--- config.mk ---
export PLATFORM = ihp-sg13g2
export DESIGN_NAME = pc_fetch_unit
export DESIGN_NICKNAME = d
export VERILOG_FILES = /design/src/rtl/pc_fetch_unit.sv
export SDC_FILE = /design/constraint.sdc
export NUM_CORES = 1
export LEC_CHECK = 0
export ABC_AREA = 1
export BUFFER_PORTS_ARGS = -buffer_cell sg13g2_buf_1
export CAP_MARGIN = 0
export CORE_UTILIZATION = 50
export DETAILED_ROUTE_END_ITERATION = 10
export PLACE_DENSITY = 0.8
export SLEW_MARGIN = 25
export SYNTH_ARGS = -nofsm -noshare
export SYNTH_HDL_FRONTEND = slang
export SYNTH_SLANG_ARGS = --single-unit
--- constraint.sdc ---
create_clock -name clk -period 2.05 [get_ports clk]
set_input_delay 0.1025 -clock clk [delete_from_list [all_inputs] [get_ports clk]]
set_output_delay 0.1025 -clock clk [all_outputs]
set_load 0.005 [all_outputs]
--- src/rtl/pc_fetch_unit.sv ---
// -----------------------------------------------------------------------------
// pc_fetch_unit
//
// Program counter and instruction-fetch sequencer. Holds the PC, presents it
// to instruction memory over a valid/ready handshake, and picks the next PC
// (PC+1 or a jump target) each time a fetch is accepted. A jump that arrives
// when no fetch is accepted is parked in a one-entry pending buffer and is
// applied at the next accept.
//
// Parameters
//   WIDTH       address width in bits
//   RESET_ADDR  PC value loaded on reset
//
// Ports
//   clk          in   clock, rising edge
//   rst_n        in   asynchronous active-low reset
//   en           in   run enable
//   jmp_valid    in   single-cycle jump request strobe
//   jmp_addr     in   jump target (meaningful when jmp_valid=1)
//   fetch_valid  out  a fetch address is presented
//   fetch_addr   out  address being fetched (the current PC)
//   fetch_ready  in   memory accepts the fetch this cycle
//   jmp_pending  out  a buffered jump is waiting to be applied
//   busy         out  sequencer is in ISSUE
// -----------------------------------------------------------------------------
module pc_fetch_unit #(
    parameter int               WIDTH      = 16,
    parameter logic [WIDTH-1:0] RESET_ADDR = '0
) (
    input  logic             clk,
    input  logic             rst_n,
    input  logic             en,
    input  logic             jmp_valid,
    input  logic [WIDTH-1:0] jmp_addr,
    output logic             fetch_valid,
    output logic [WIDTH-1:0] fetch_addr,
    input  logic             fetch_ready,
    output logic             jmp_pending,
    output logic             busy
);

    typedef enum logic {
        IDLE  = 1'b0,
        ISSUE = 1'b1
    } state_t;

    state_t           state_q, state_d;
    logic [WIDTH-1:0] pc_q, pc_d;
    logic [WIDTH-1:0] pend_addr_q, pend_addr_d;
    logic             pend_q, pend_d;

    logic             accept;
    logic             jmp_taken;
    logic [WIDTH-1:0] jmp_tgt;
    logic [WIDTH-1:0] pc_inc;
    logic [WIDTH-1:0] pc_sel;

    assign accept = (state_q == ISSUE) && fetch_ready;

    // A fresh jump in the accepting cycle outranks a buffered one.
    assign jmp_taken = jmp_valid || pend_q;
    assign jmp_tgt   = jmp_valid ? jmp_addr : pend_addr_q;
    assign pc_inc    = pc_q + WIDTH'(1);   // all-ones wraps to zero

    // Next-PC is a per-bit 2:1 select; sel = jump taken.
    generate
        for (genvar gi = 0; gi < WIDTH; gi++) begin : g_pc_mux
            assign pc_sel[gi] = jmp_taken ? jmp_tgt[gi] : pc_inc[gi];
        end
    endgenerate

    always_comb begin
        state_d     = state_q;
        pc_d        = pc_q;
        pend_d      = pend_q;
        pend_addr_d = pend_addr_q;

        case (state_q)
            IDLE: begin
                if (en) state_d = ISSUE;
            end
            ISSUE: begin
                // Without an accept the presented fetch is held, whatever en does.
                if (fetch_ready) begin
                    state_d = en ? ISSUE : IDLE;
                    pc_d    = pc_sel;
                    pend_d  = 1'b0;
                end
            end
            default: state_d = IDLE;
        endcase

        // A jump that cannot be applied this cycle is buffered; newest wins.
        if (jmp_valid && !accept) begin
            pend_d      = 1'b1;
            pend_addr_d = jmp_addr;
        end
    end

    always_ff @(posedge clk or negedge rst_n) begin
        if (!rst_n) begin
            state_q     <= IDLE;
            pc_q        <= RESET_ADDR;
            pend_q      <= 1'b0;
            pend_addr_q <= '0;
        end else begin
            state_q     <= state_d;
            pc_q        <= pc_d;
            pend_q      <= pend_d;
            pend_addr_q <= pend_addr_d;
        end
    end

    // Outputs are decoded from registered state only.
    assign fetch_valid = (state_q == ISSUE);
    assign busy        = (state_q == ISSUE);
    assign fetch_addr  = pc_q;
    assign jmp_pending = pend_q;

endmodule
==> impl_metrics.csv, run 1 <==
group,metric,value,unit
detailed_routing,wl_metal3,2.368,mm
clock_tree,cts-root-buf,"buf_4",
place,dpl-instance-area,0.003377,sq mm
sta,maxSlewHeadroom,89.99,%
detailed_routing,vias_per_cell,6.125,
sta,fmax,642.6,MHz
die,die_area,0.01276,sq mm
layout,final_area,0.003540,sq mm
die,top_level_ports,40,
detailed_routing,ant_nets,0,
place,pre_cts_slack,0.4999,ns
detailed_routing,dr_wl_metal4,99,um
place,placed_cells,217,
critical_path,path_class,"flip-flop to flip-flop",
yosys,yosys_warnings,1,
run,maxCapViolCount,0,
global_routing,grt_max_degree,9,
critical_path,critPathMostFrequentCell,"nor3_2",
clock_tree,cts_buffers,9,
clock_tree,clk_pin_slew,0.04,ns
power_and_ir_drop,peakVddDrop,3509,uV
yosys,ys_ff_latch,34,
critical_path,crit_required,2.15,ns
clock_tree,insertion_delay,0.22,ns
die,fp.dieW,112.9,um
clock_tree,clk_path_buf_depth,2,
layout,fin_util,60.59,%
critical_path,slowest_delay,0.23,ns
die,initial_core_util,51.99,%
place,io_buffers,39,
layout,fillers,318,
critical_path,crit_buf_inv,0,
yosys,syn_inst,170,
yosys,ys_seq_area_share,54.85,%
power_and_ir_drop,p_switching,0.3268,mW
layout,antennaDiodeCount,0,
die,rows,20,
power_and_ir_drop,p_leak,159.3,nW
yosys,netlist_area,0.003037,sq mm
yosys,yosys-top-cells-area,"dfrbpq_1 55%, mux2_1 9.6%, a221oi_1 6.7%",
sta,setup_viol,0,
yosys,avgSynthCellArea,17.87,sq um
sta,worstMarginPinSlew,0.2511,ns
critical_path,end_kind,"flip-flop",
critical_path,cp_cell_sequence,"nand2_2, nor3_2, nand4_1, nor3_2, nand4_1, nor3_2, nand2_2, nand2_1, nand3_1, a21oi_1",
global_routing,grt_pass1_vias,1483,
clock_tree,htree_levels,3,
global_routing,grt_first_pass_wirelength,8.820,mm
detailed_routing,wl_per_cell,23.32,um
yosys,synth_cell_type_count,19,
sta,timing.final.crit_share,75.91,%
layout,fin_cells,232,
sta,tns,0,ns
detailed_routing,drt_pass1_iterations,4,
critical_path,cp_max_fo,4,
clock_tree,cts_hold_buf,0,
detailed_routing,drc_errors,0,
layout,layout-drive-gt1-share,6.897,%
critical_path,crit_arrival,1.65,ns
die,n_tap_cell,0,
sta,hold_violations,0,
critical_path,slowest_stage,"nand4_1",
clock_tree,cts_setup_buffers,0,
yosys,syn_nets,191,
sta,slew_viol_final,0,
place,routabilityCongestion,0.4881,
clock_tree,cts_tree,"built",
critical_path,critical_path.top_delay_family,"simple AND/OR/NAND/NOR gates",
global_routing,antenna_found_initial,0,
status,status,"finished clean",
sta,finClkSkew,0.003108,ns
critical_path,start_kind,"flip-flop",
sta,post-route-min-period,1.556,ns
power_and_ir_drop,clkPwrFrac,20.6,%
detailed_routing,wirelength,5.410,mm
power_and_ir_drop,intPower,1.278,mW
layout,final_nets,249,
yosys,synth_top_area_share,54.85,%
detailed_routing,dr_total_vias,1421,
power_and_ir_drop,power,1.605,mW
global_routing,grt_usage,6.440,%
global_routing,grt_overflow,0,
power_and_ir_drop,combPwrFrac,13.8,%
power_and_ir_drop,sw_frac_of_total,20.36,%
min_path,min_path_type,"primary input to flip-flop",
sta,rsz0062_at_grt,"no",
die,die_y,112.9,um
sta,hold_slack,0.03583,ns
sta,setup_ws,0.4938,ns
power_and_ir_drop,seqPwrFrac,65.6,%
die,core,0.005842,sq mm
place,dp_hpwl,4.274,mm
clock_tree,clock-sinks,34,
yosys,yosys.area.top_type,"dfrbpq_1",
detailed_routing,drt-initial-drc-count,78,
power_and_ir_drop,pwr_density_cell,453.5,mW/mm^2
detailed_routing,wl_metal2,2.943,mm
sta,drv_fanout,0,
clock_tree,postCtsResizedCells,0,
layout,syn2layout_area_growth,16.55,%
-- final cells by class --
cell class                 count  area, sq um  area share (%)
clock buffer                   9        130.6           3.690
clock inverter                 6        32.66          0.9226
inverter                      24        132.5           3.742
multi-input combinational    103         1172           33.11
sequential                    34         1666           47.05
timing repair buffer          56        406.4           11.48
-- power by group through the flow --
stage          Clock [mW]  Sequential [mW]  Combinational [mW]
3_5_place_dp            0             1.06               0.225
6_report            0.330             1.05               0.222
4_1_cts             0.335             1.05               0.226
3_3_place_gp            0             1.06               0.219
2_1_floorplan           0             1.06               0.135
5_1_grt             0.366             1.07               0.254
-- state kept, by name, indices dropped and copies added, names as in the netlist --
register     cells
busy             1
fetch_addr      16
jmp_pending      1
pend_addr_q     16
-- cells in the mapped netlist (all sizes together) --
| cell | instances |
|---|---|
| inv | 24 |
| nor2 | 9 |
| a21o | 1 |
| a221oi | 14 |
| a21oi | 3 |
| nand3 | 16 |
| nand2 | 20 |
| mux2 | 16 |
| nor2b | 2 |
| a22oi | 16 |
| o21ai | 1 |
| dfrbpq | 34 |
| nor3 | 3 |
| buf | 9 |
| nand4 | 2 |
-- layout by cell type, fill, tap and decap left out, drive strengths merged, types with 2 or more instances in the layout --
| master | n |
|---|---|
| buf | 65 |
| dfrbpq | 34 |
| inv | 30 |
| nand2 | 20 |
| nand3 | 16 |
| a22oi | 16 |
| mux2 | 16 |
| a221oi | 14 |
| nor2 | 9 |
| nor3 | 3 |
| a21oi | 3 |
| nor2b | 2 |
| nand4 | 2 |
-- metal layers --
layer,track usage [%],up-vias,part of all wire (%)
Metal3,9.899,33,44
Metal2,16.68,631,54
Metal4,0,0,1.8
Metal1,-,757,-
Metal5,0,-,0
-- cell families (layout without fill, tap and decap cells) --
group / count (synthesis) / after routing / share of synthesized area (%)
DFF: 34 / 34 / 54.85
buffers and inverters: 33 / 95 / 6.572
and+or+nand+nor: 52 / 52 / 15.00
AOI/OAI and AO/OA: 35 / 35 / 14.02
muxes: 16 / 16 / 9.560
-- final timing paths --
check / startpoint / depth (start not counted) / slack [ns] / endpoint
setup / recovery: fetch_addr[1]$_DFFE_PN0P_ / 10 / 0.49 / fetch_addr[15]$_DFFE_PN0P_
hold / removal: en / 2 / 0.04 / busy$_DFF_PN0_
setup reg to reg: fetch_addr[1]$_DFFE_PN0P_ / 10 / 0.49 / fetch_addr[15]$_DFFE_PN0P_
hold reg to reg: pend_addr_q[8]$_DFFE_PN0P_ / 1 / 0.32 / pend_addr_q[8]$_DFFE_PN0P_
max in group asynchronous: rst_n / 3 / 1.35 / pend_addr_q[5]$_DFFE_PN0P_
min in group asynchronous: rst_n / 1 / 0.17 / fetch_addr[12]$_DFFE_PN0P_
(Power assumes the default switching activity.)
==> inputs of run 2 (changes only) <==
Settings changed: ABC_AREA 1 to 0, CORE_UTILIZATION 50 to 49, PLACE_DENSITY 0.8 to 0.81.
Clock period 2.05 ns to 1.25 ns, I/O delays scaled along.
==> run 2 against run 1 <==
Die area grew 5.4%. Global-route usage grew 0.26 points. Combinational power grew 73%. Cell count grew 12%. Power grew 68%.
==> impl_metrics.csv, run 2 <==
group,metric,value,unit
sta,tns,0,ns
critical_path,path_class,"flip-flop to flip-flop",
min_path,hold_depth,2,
clock_tree,postCtsResizedCells,0,
critical_path,slowest_delay,0.24,ns
clock_tree,clk_path_buf_depth,2,
die,n_tap_cell,0,
power_and_ir_drop,peakVddDrop,11320,uV
yosys,ys.flop_type,"dfrbpq_1",
sta,drv_fanout,0,
die,die_y,115.9,um
yosys,yosys_warnings,1,
yosys,ys_seq_area_share,51.90,%
yosys,yosys-top-cells-count,"34 x dfrbpq_1, 22 x o21ai_1, 16 x mux2_1, 16 x nand2_1",
global_routing,grt_max_degree,9,
die,fp.dieW,115.9,um
power_and_ir_drop,combPwrFrac,14.2,%
yosys,yosysMostFrequentCell,"dfrbpq_1",
critical_path,rr_worst_depth,6,
yosys,synth_top_area_share,51.90,%
power_and_ir_drop,intPower,2.143,mW
power_and_ir_drop,p_leak,178.9,nW
global_routing,grt_overflow,0,
critical_path,crit_arrival,1.23,ns
die,die_area,0.01344,sq mm
global_routing,grt_usage,6.701,%
sta,rsz0062_at_grt,"no",
run,maxCapViolCount,0,
clock_tree,cts_buffers,9,
layout,antennaDiodeCount,0,
place,dpl-instance-area,0.003622,sq mm
global_routing,grt_pass1_vias,1625,
detailed_routing,wl_per_cell,23.91,um
layout,final_nets,276,
power_and_ir_drop,sw_frac_of_total,20.71,%
power_and_ir_drop,seqPwrFrac,65.9,%
detailed_routing,drt-initial-drc-count,90,
yosys,avgSynthCellArea,17.54,sq um
die,rows,21,
power_and_ir_drop,p_switching,0.5597,mW
global_routing,grt_first_pass_wirelength,10.17,mm
clock_tree,clk_pin_slew,0.04,ns
critical_path,end_kind,"flip-flop",
power_and_ir_drop,clkPwrFrac,20.0,%
yosys,synth_cell_type_count,27,
sta,slew_viol_final,0,
yosys,netlist_area,0.003210,sq mm
detailed_routing,wirelength,6.192,mm
critical_path,slowest_stage,"dfrbpq_1",
yosys,yosys.area.top_type,"dfrbpq_1",
sta,setup_viol,0,
place,dp_hpwl,4.914,mm
yosys,syn_nets,204,
critical_path,crit_required,1.35,ns
critical_path,cp_cell_sequence,"nand4_1, nor4_2, buf_1, nand2_1, a21o_1, a22oi_1",
sta,maxSlewHeadroom,90.05,%
detailed_routing,vias_per_cell,6.162,
sta,worstMarginPinSlew,0.2494,ns
place,routabilityCongestion,0.4878,
detailed_routing,ant_nets,0,
clock_tree,cts-root-buf,"buf_4",
global_routing,antenna_found_initial,0,
sta,post-route-min-period,1.128,ns
detailed_routing,drc_errors,0,
die,core,0.006401,sq mm
layout,final_common_cell,"buf_1",
clock_tree,insertion_delay,0.22,ns
yosys,syn_inst,183,
clock_tree,cts_tree,"built",
sta,hold_violations,0,
power_and_ir_drop,pwr_density_cell,707.0,mW/mm^2
clock_tree,htree_levels,3,
sta,timing.final.crit_share,90.26,%
min_path,min_path_type,"primary input to flip-flop",
layout,layout_common_cells,"69 x buf_1, 34 x dfrbpq_1, 22 x o21ai_1",
status,status,"finished clean",
detailed_routing,dr_total_vias,1596,
layout,syn2layout_area_growth,19.11,%
critical_path,cp_max_fo,6,
layout,fin_cells,259,
place,placed_cells,240,
die,initial_core_util,50.14,%
die,top_level_ports,40,
detailed_routing,drt_pass1_iterations,4,
critical_path,start_kind,"flip-flop",
layout,final_area,0.003823,sq mm
place,io_buffers,39,
sta,fmax,886.4,MHz
sta,finClkSkew,0.003638,ns
yosys,ys_ff_latch,34,
clock_tree,clock-sinks,34,
yosys,yosys-top-cells-area,"dfrbpq_1 52%, mux2_1 9.0%, o21ai_1 6.2%",
layout,layout-drive-gt1-share,5.405,%
## run 2: cell types whose count changed in the layout (fill, tap and decap cells not counted), moves of 3 or more
| cell | change |
|---|---|
| a21oi_1 | +6 |
| a221oi_1 | -6 |
| a22oi_1 | -7 |
| and2_1 | +4 |
| buf_1 | +13 |
| inv_1 | -16 |
| nand2b_1 | +6 |
| nand3_1 | -8 |
| nor3_1 | +4 |
| nor3_2 | -3 |
| nor4_1 | +3 |
| o21ai_1 | +21 |
## run 2: final cells by class
cell class | count | area [sq um]
fillers | 353 | 2578
flip-flops and latches | 34 | 1666
multi-input cells | 131 | 1421
repair buffers | 72 | 535.2
clock buffers | 9 | 130.6
inverters | 7 | 38.10
clock inverters | 6 | 32.66
## run 2: logic make-up after synthesis
kind of cell / synth area share [%]
buf+inv: 3.844
compound gates: 16.61
simple gates: 18.60
flops: 51.90
mux: 9.046
## run 2: final timing paths
check	start	end	slack, ns
max reg2reg	fetch_addr[2]$_DFFE_PN0P_	fetch_addr[12]$_DFFE_PN0P_	0.12
min	jmp_addr[1]	pend_addr_q[1]$_DFFE_PN0P_	0.03
max	fetch_addr[2]$_DFFE_PN0P_	fetch_addr[12]$_DFFE_PN0P_	0.12
min reg2reg	fetch_addr[12]$_DFFE_PN0P_	fetch_addr[12]$_DFFE_PN0P_	0.30
max in group asynchronous	rst_n	fetch_addr[7]$_DFFE_PN0P_	0.76
min in group asynchronous	rst_n	fetch_addr[12]$_DFFE_PN0P_	0.16
## run 2: through the flow
step | worst slack [ns] | util [%] | total power [mW] | hold slack [ns]
6_report | 0.1218 | 59.72 | 2.703 | 0.03493
2_1_floorplan | 0.1760 | - | 1.995 | 0.1595
3_5_place_dp | 0.07867 | 56.58 | 2.183 | 0.2252
3_3_place_gp | 0.1406 | 56.58 | 2.170 | 0.2247
4_1_cts | 0.07154 | 59.38 | 2.723 | 0.02647
5_1_grt | 0.002845 | 59.72 | 2.834 | 0.02481
## run 2: layer usage
metal | wire length, um | up-vias | GRT usage (%)
Metal1 | - | 854 | -
Metal2 | 3402 | 725 | 17.70
Metal3 | 2714 | 17 | 10.10
Metal4 | 76 | 0 | 0
Metal5 | 0 | - | 0
## run 2: repair_timing
item	CTS	global route
setup buffers	0	3
endpoints found under the setup margin	0	5
hold buffers	1	0
endpoints found under the hold margin	1	0
## run 2: worst max-delay path, delay by kind of cell, from the launching register on
family	cells	cell delay [ns]
simple gates	3	0.44
flops	1	0.24
compound gates	2	0.19
buf+inv	1	0.13
## run 2: power by group through the flow
stage	clock (mW)	combinational [mW]	sequential (mW)
after floorplan	0	0.209	1.79
after global placement	0	0.379	1.79
after detailed placement	0	0.387	1.80
after CTS	0.551	0.390	1.78
after global routing	0.599	0.435	1.80
final	0.539	0.384	1.78
==> inputs of run 3 (changes only) <==
Settings changed: CORE_UTILIZATION 49 to 50, PLACE_DENSITY 0.81 to 0.79.
Clock period 1.25 ns to 1.34 ns, I/O delays scaled along.
==> run 3 against run 2 <==
Flip-flop and latch count unchanged. Power down 6.9%. Die area down 1.4%. Setup slack improved by 0.051 ns. Critical path depth up 1. Sequential share of layout area grew 0.65 points. Design area fell by 1.5%. Via count decreased by 0.75%. Critical path type unchanged. Highest routed layer unchanged.
==> impl_metrics.csv, run 3 (same netlist as run 2, synthesis figures left out) <==
group,metric,value,unit
status,status,"finished clean",
layout,fillers,317,
critical_path,reg2reg_slack,0.17,ns
sta,maxSlewHeadroom,89.63,%
sta,slew_viol_final,0,
sta,fmax,857.1,MHz
layout,final_common_cell,"buf_1",
detailed_routing,drt-initial-drc-count,104,
clock_tree,clk_pin_slew,0.04,ns
detailed_routing,drc_errors,0,
min_path,hold_depth,2,
sta,worstMarginPinSlew,0.2601,ns
layout,fin_cells,251,
critical_path,slowest_stage,"dfrbpq_1",
critical_path,end_kind,"flip-flop",
global_routing,grt_pass1_vias,1645,
sta,timing.final.crit_share,87.07,%
critical_path,critical_path.top_delay_family,"simple AND/OR/NAND/NOR gates",
die,die_y,115.1,um
sta,setup_viol,0,
sta,rsz0062_at_grt,"no",
clock_tree,cts_tree,"built",
detailed_routing,wl_per_cell,25.06,um
min_path,min_path_type,"primary input to flip-flop",
place,placed_cells,232,
global_routing,grt_usage,7.217,%
clock_tree,insertion_delay,0.23,ns
power_and_ir_drop,peakVddDrop,5493,uV
clock_tree,cts_buffers,9,
global_routing,grt_first_pass_wirelength,10.07,mm
sta,drv_fanout,0,
detailed_routing,dr_wl_metal4,171,um
critical_path,start_kind,"flip-flop",
min_path,min_from,"jmp_addr[1]",
detailed_routing,top_layer,"Metal4",
detailed_routing,ant_nets,0,
critical_path,crit_buf_inv,2,
clock_tree,clk_path_buf_depth,2,
power_and_ir_drop,pwr_density_cell,668.4,mW/mm^2
die,initial_core_util,53.28,%
sta,post-route-min-period,1.167,ns
global_routing,grt_max_degree,9,
place,pre_cts_slack,0.1255,ns
min_path,hold_end,"pend_addr_q[1]$_DFFE_PN0P_",
critical_path,path_class,"flip-flop to flip-flop",
place,io_buffers,39,
detailed_routing,wirelength,6.291,mm
die,fp.dieW,115.1,um
critical_path,crit_required,1.44,ns
critical_path,r2r-start,"fetch_addr[2]$_DFFE_PN0P_",
critical_path,cp_max_fo,6,
detailed_routing,wl_metal3,2.884,mm
detailed_routing,vias_per_cell,6.311,
run,maxCapViolCount,0,
place,routabilityCongestion,0.5072,
sta,setup_ws,0.1733,ns
sta,tns,0,ns
die,rows,20,
critical_path,rr_worst_depth,7,
detailed_routing,dr_total_vias,1584,
critical_path,crit_arrival,1.27,ns
place,dp_hpwl,4.944,mm
die,top_level_ports,40,
critical_path,r2r-end,"fetch_addr[12]$_DFFE_PN0P_",
critical_path,cp_cell_sequence,"nand4_1, nor4_2, buf_2, buf_1, nand2_1, a21o_1, a22oi_1",
global_routing,antenna_found_initial,0,
power_and_ir_drop,p_leak,158.8,nW
die,core,0.006024,sq mm
clock_tree,htree_levels,3,
global_routing,grt_overflow,0,
clock_tree,clock-sinks,34,
die,n_tap_cell,0,
layout,layout_common_cells,"60 x buf_1, 34 x dfrbpq_1, 22 x o21ai_1",
critical_path,slowest_delay,0.23,ns
sta,finClkSkew,0.003808,ns
clock_tree,cts-root-buf,"buf_4",
layout,layout-drive-gt1-share,5.976,%
layout,syn2layout_area_growth,17.35,%
detailed_routing,wl_metal2,3.236,mm
detailed_routing,drt_pass1_iterations,4,
sta,hold_violations,0,
layout,final_nets,268,
die,die_area,0.01325,sq mm
layout,antennaDiodeCount,0,
run 3: worst max-delay path by stage:
stage / to / cells past startpoint / start
after floorplan: fetch_addr[13]$_DFFE_PN0P_ / 5 / fetch_addr[0]$_DFFE_PN0P_
after global placement: fetch_addr[15]$_DFFE_PN0P_ / 5 / fetch_addr[2]$_DFFE_PN0P_
after detailed placement: fetch_addr[13]$_DFFE_PN0P_ / 5 / fetch_addr[2]$_DFFE_PN0P_
after CTS: fetch_addr[13]$_DFFE_PN0P_ / 5 / fetch_addr[2]$_DFFE_PN0P_
after global routing: fetch_addr[9]$_DFFE_PN0P_ / 5 / fetch_addr[2]$_DFFE_PN0P_
final: fetch_addr[12]$_DFFE_PN0P_ / 7 / fetch_addr[2]$_DFFE_PN0P_
run 3: layout make-up:
type,instances,area (sq um),share of cell area (%)
clock buffer,9,130.6,3.468
multi-input combinational,131,1421,37.72
clock inverter,6,32.66,0.8671
inverter,7,38.10,1.012
sequential,34,1666,44.22
timing repair buffer,64,479.0,12.72
run 3: layer usage:
| layer | vias up | GRT usage (%) |
|---|---|---|
| Metal3 | 36 | 11.56 |
| Metal4 | 0 | 0 |
| Metal2 | 718 | 18.07 |
| Metal1 | 830 | - |
| Metal5 | - | 0 |
run 3: timing repair:
item / 4_1_cts / 5_1_grt
hold buffers: 1 / 0
gates resized for setup: 0 / 0
setup endpoints to repair: 0 / 3
setup buffers: 0 / 3
hold endpoints to repair: 1 / 0
run 3: stage by stage:
step | power (mW) | cell area [sq um] | hold WS [ns] | utilization, %
detailed placement | 2.031 | 3563 | 0.2265 | 59.16
global placement | 2.017 | 3563 | 0.2225 | 59.16
floorplan | 1.861 | 3210 | 0.1640 | -
finish | 2.518 | 3767 | 0.03819 | 62.53
global route | 2.651 | 3767 | 0.01658 | 62.53
CTS | 2.539 | 3743 | 0.02828 | 62.14
run 3: where the power goes:
part           internal, mW  total, mW  switching [mW]
Sequential             1.57       1.67          0.0962
Combinational         0.164      0.347           0.183
Clock                 0.259      0.504           0.245
Total                  1.99       2.52           0.524
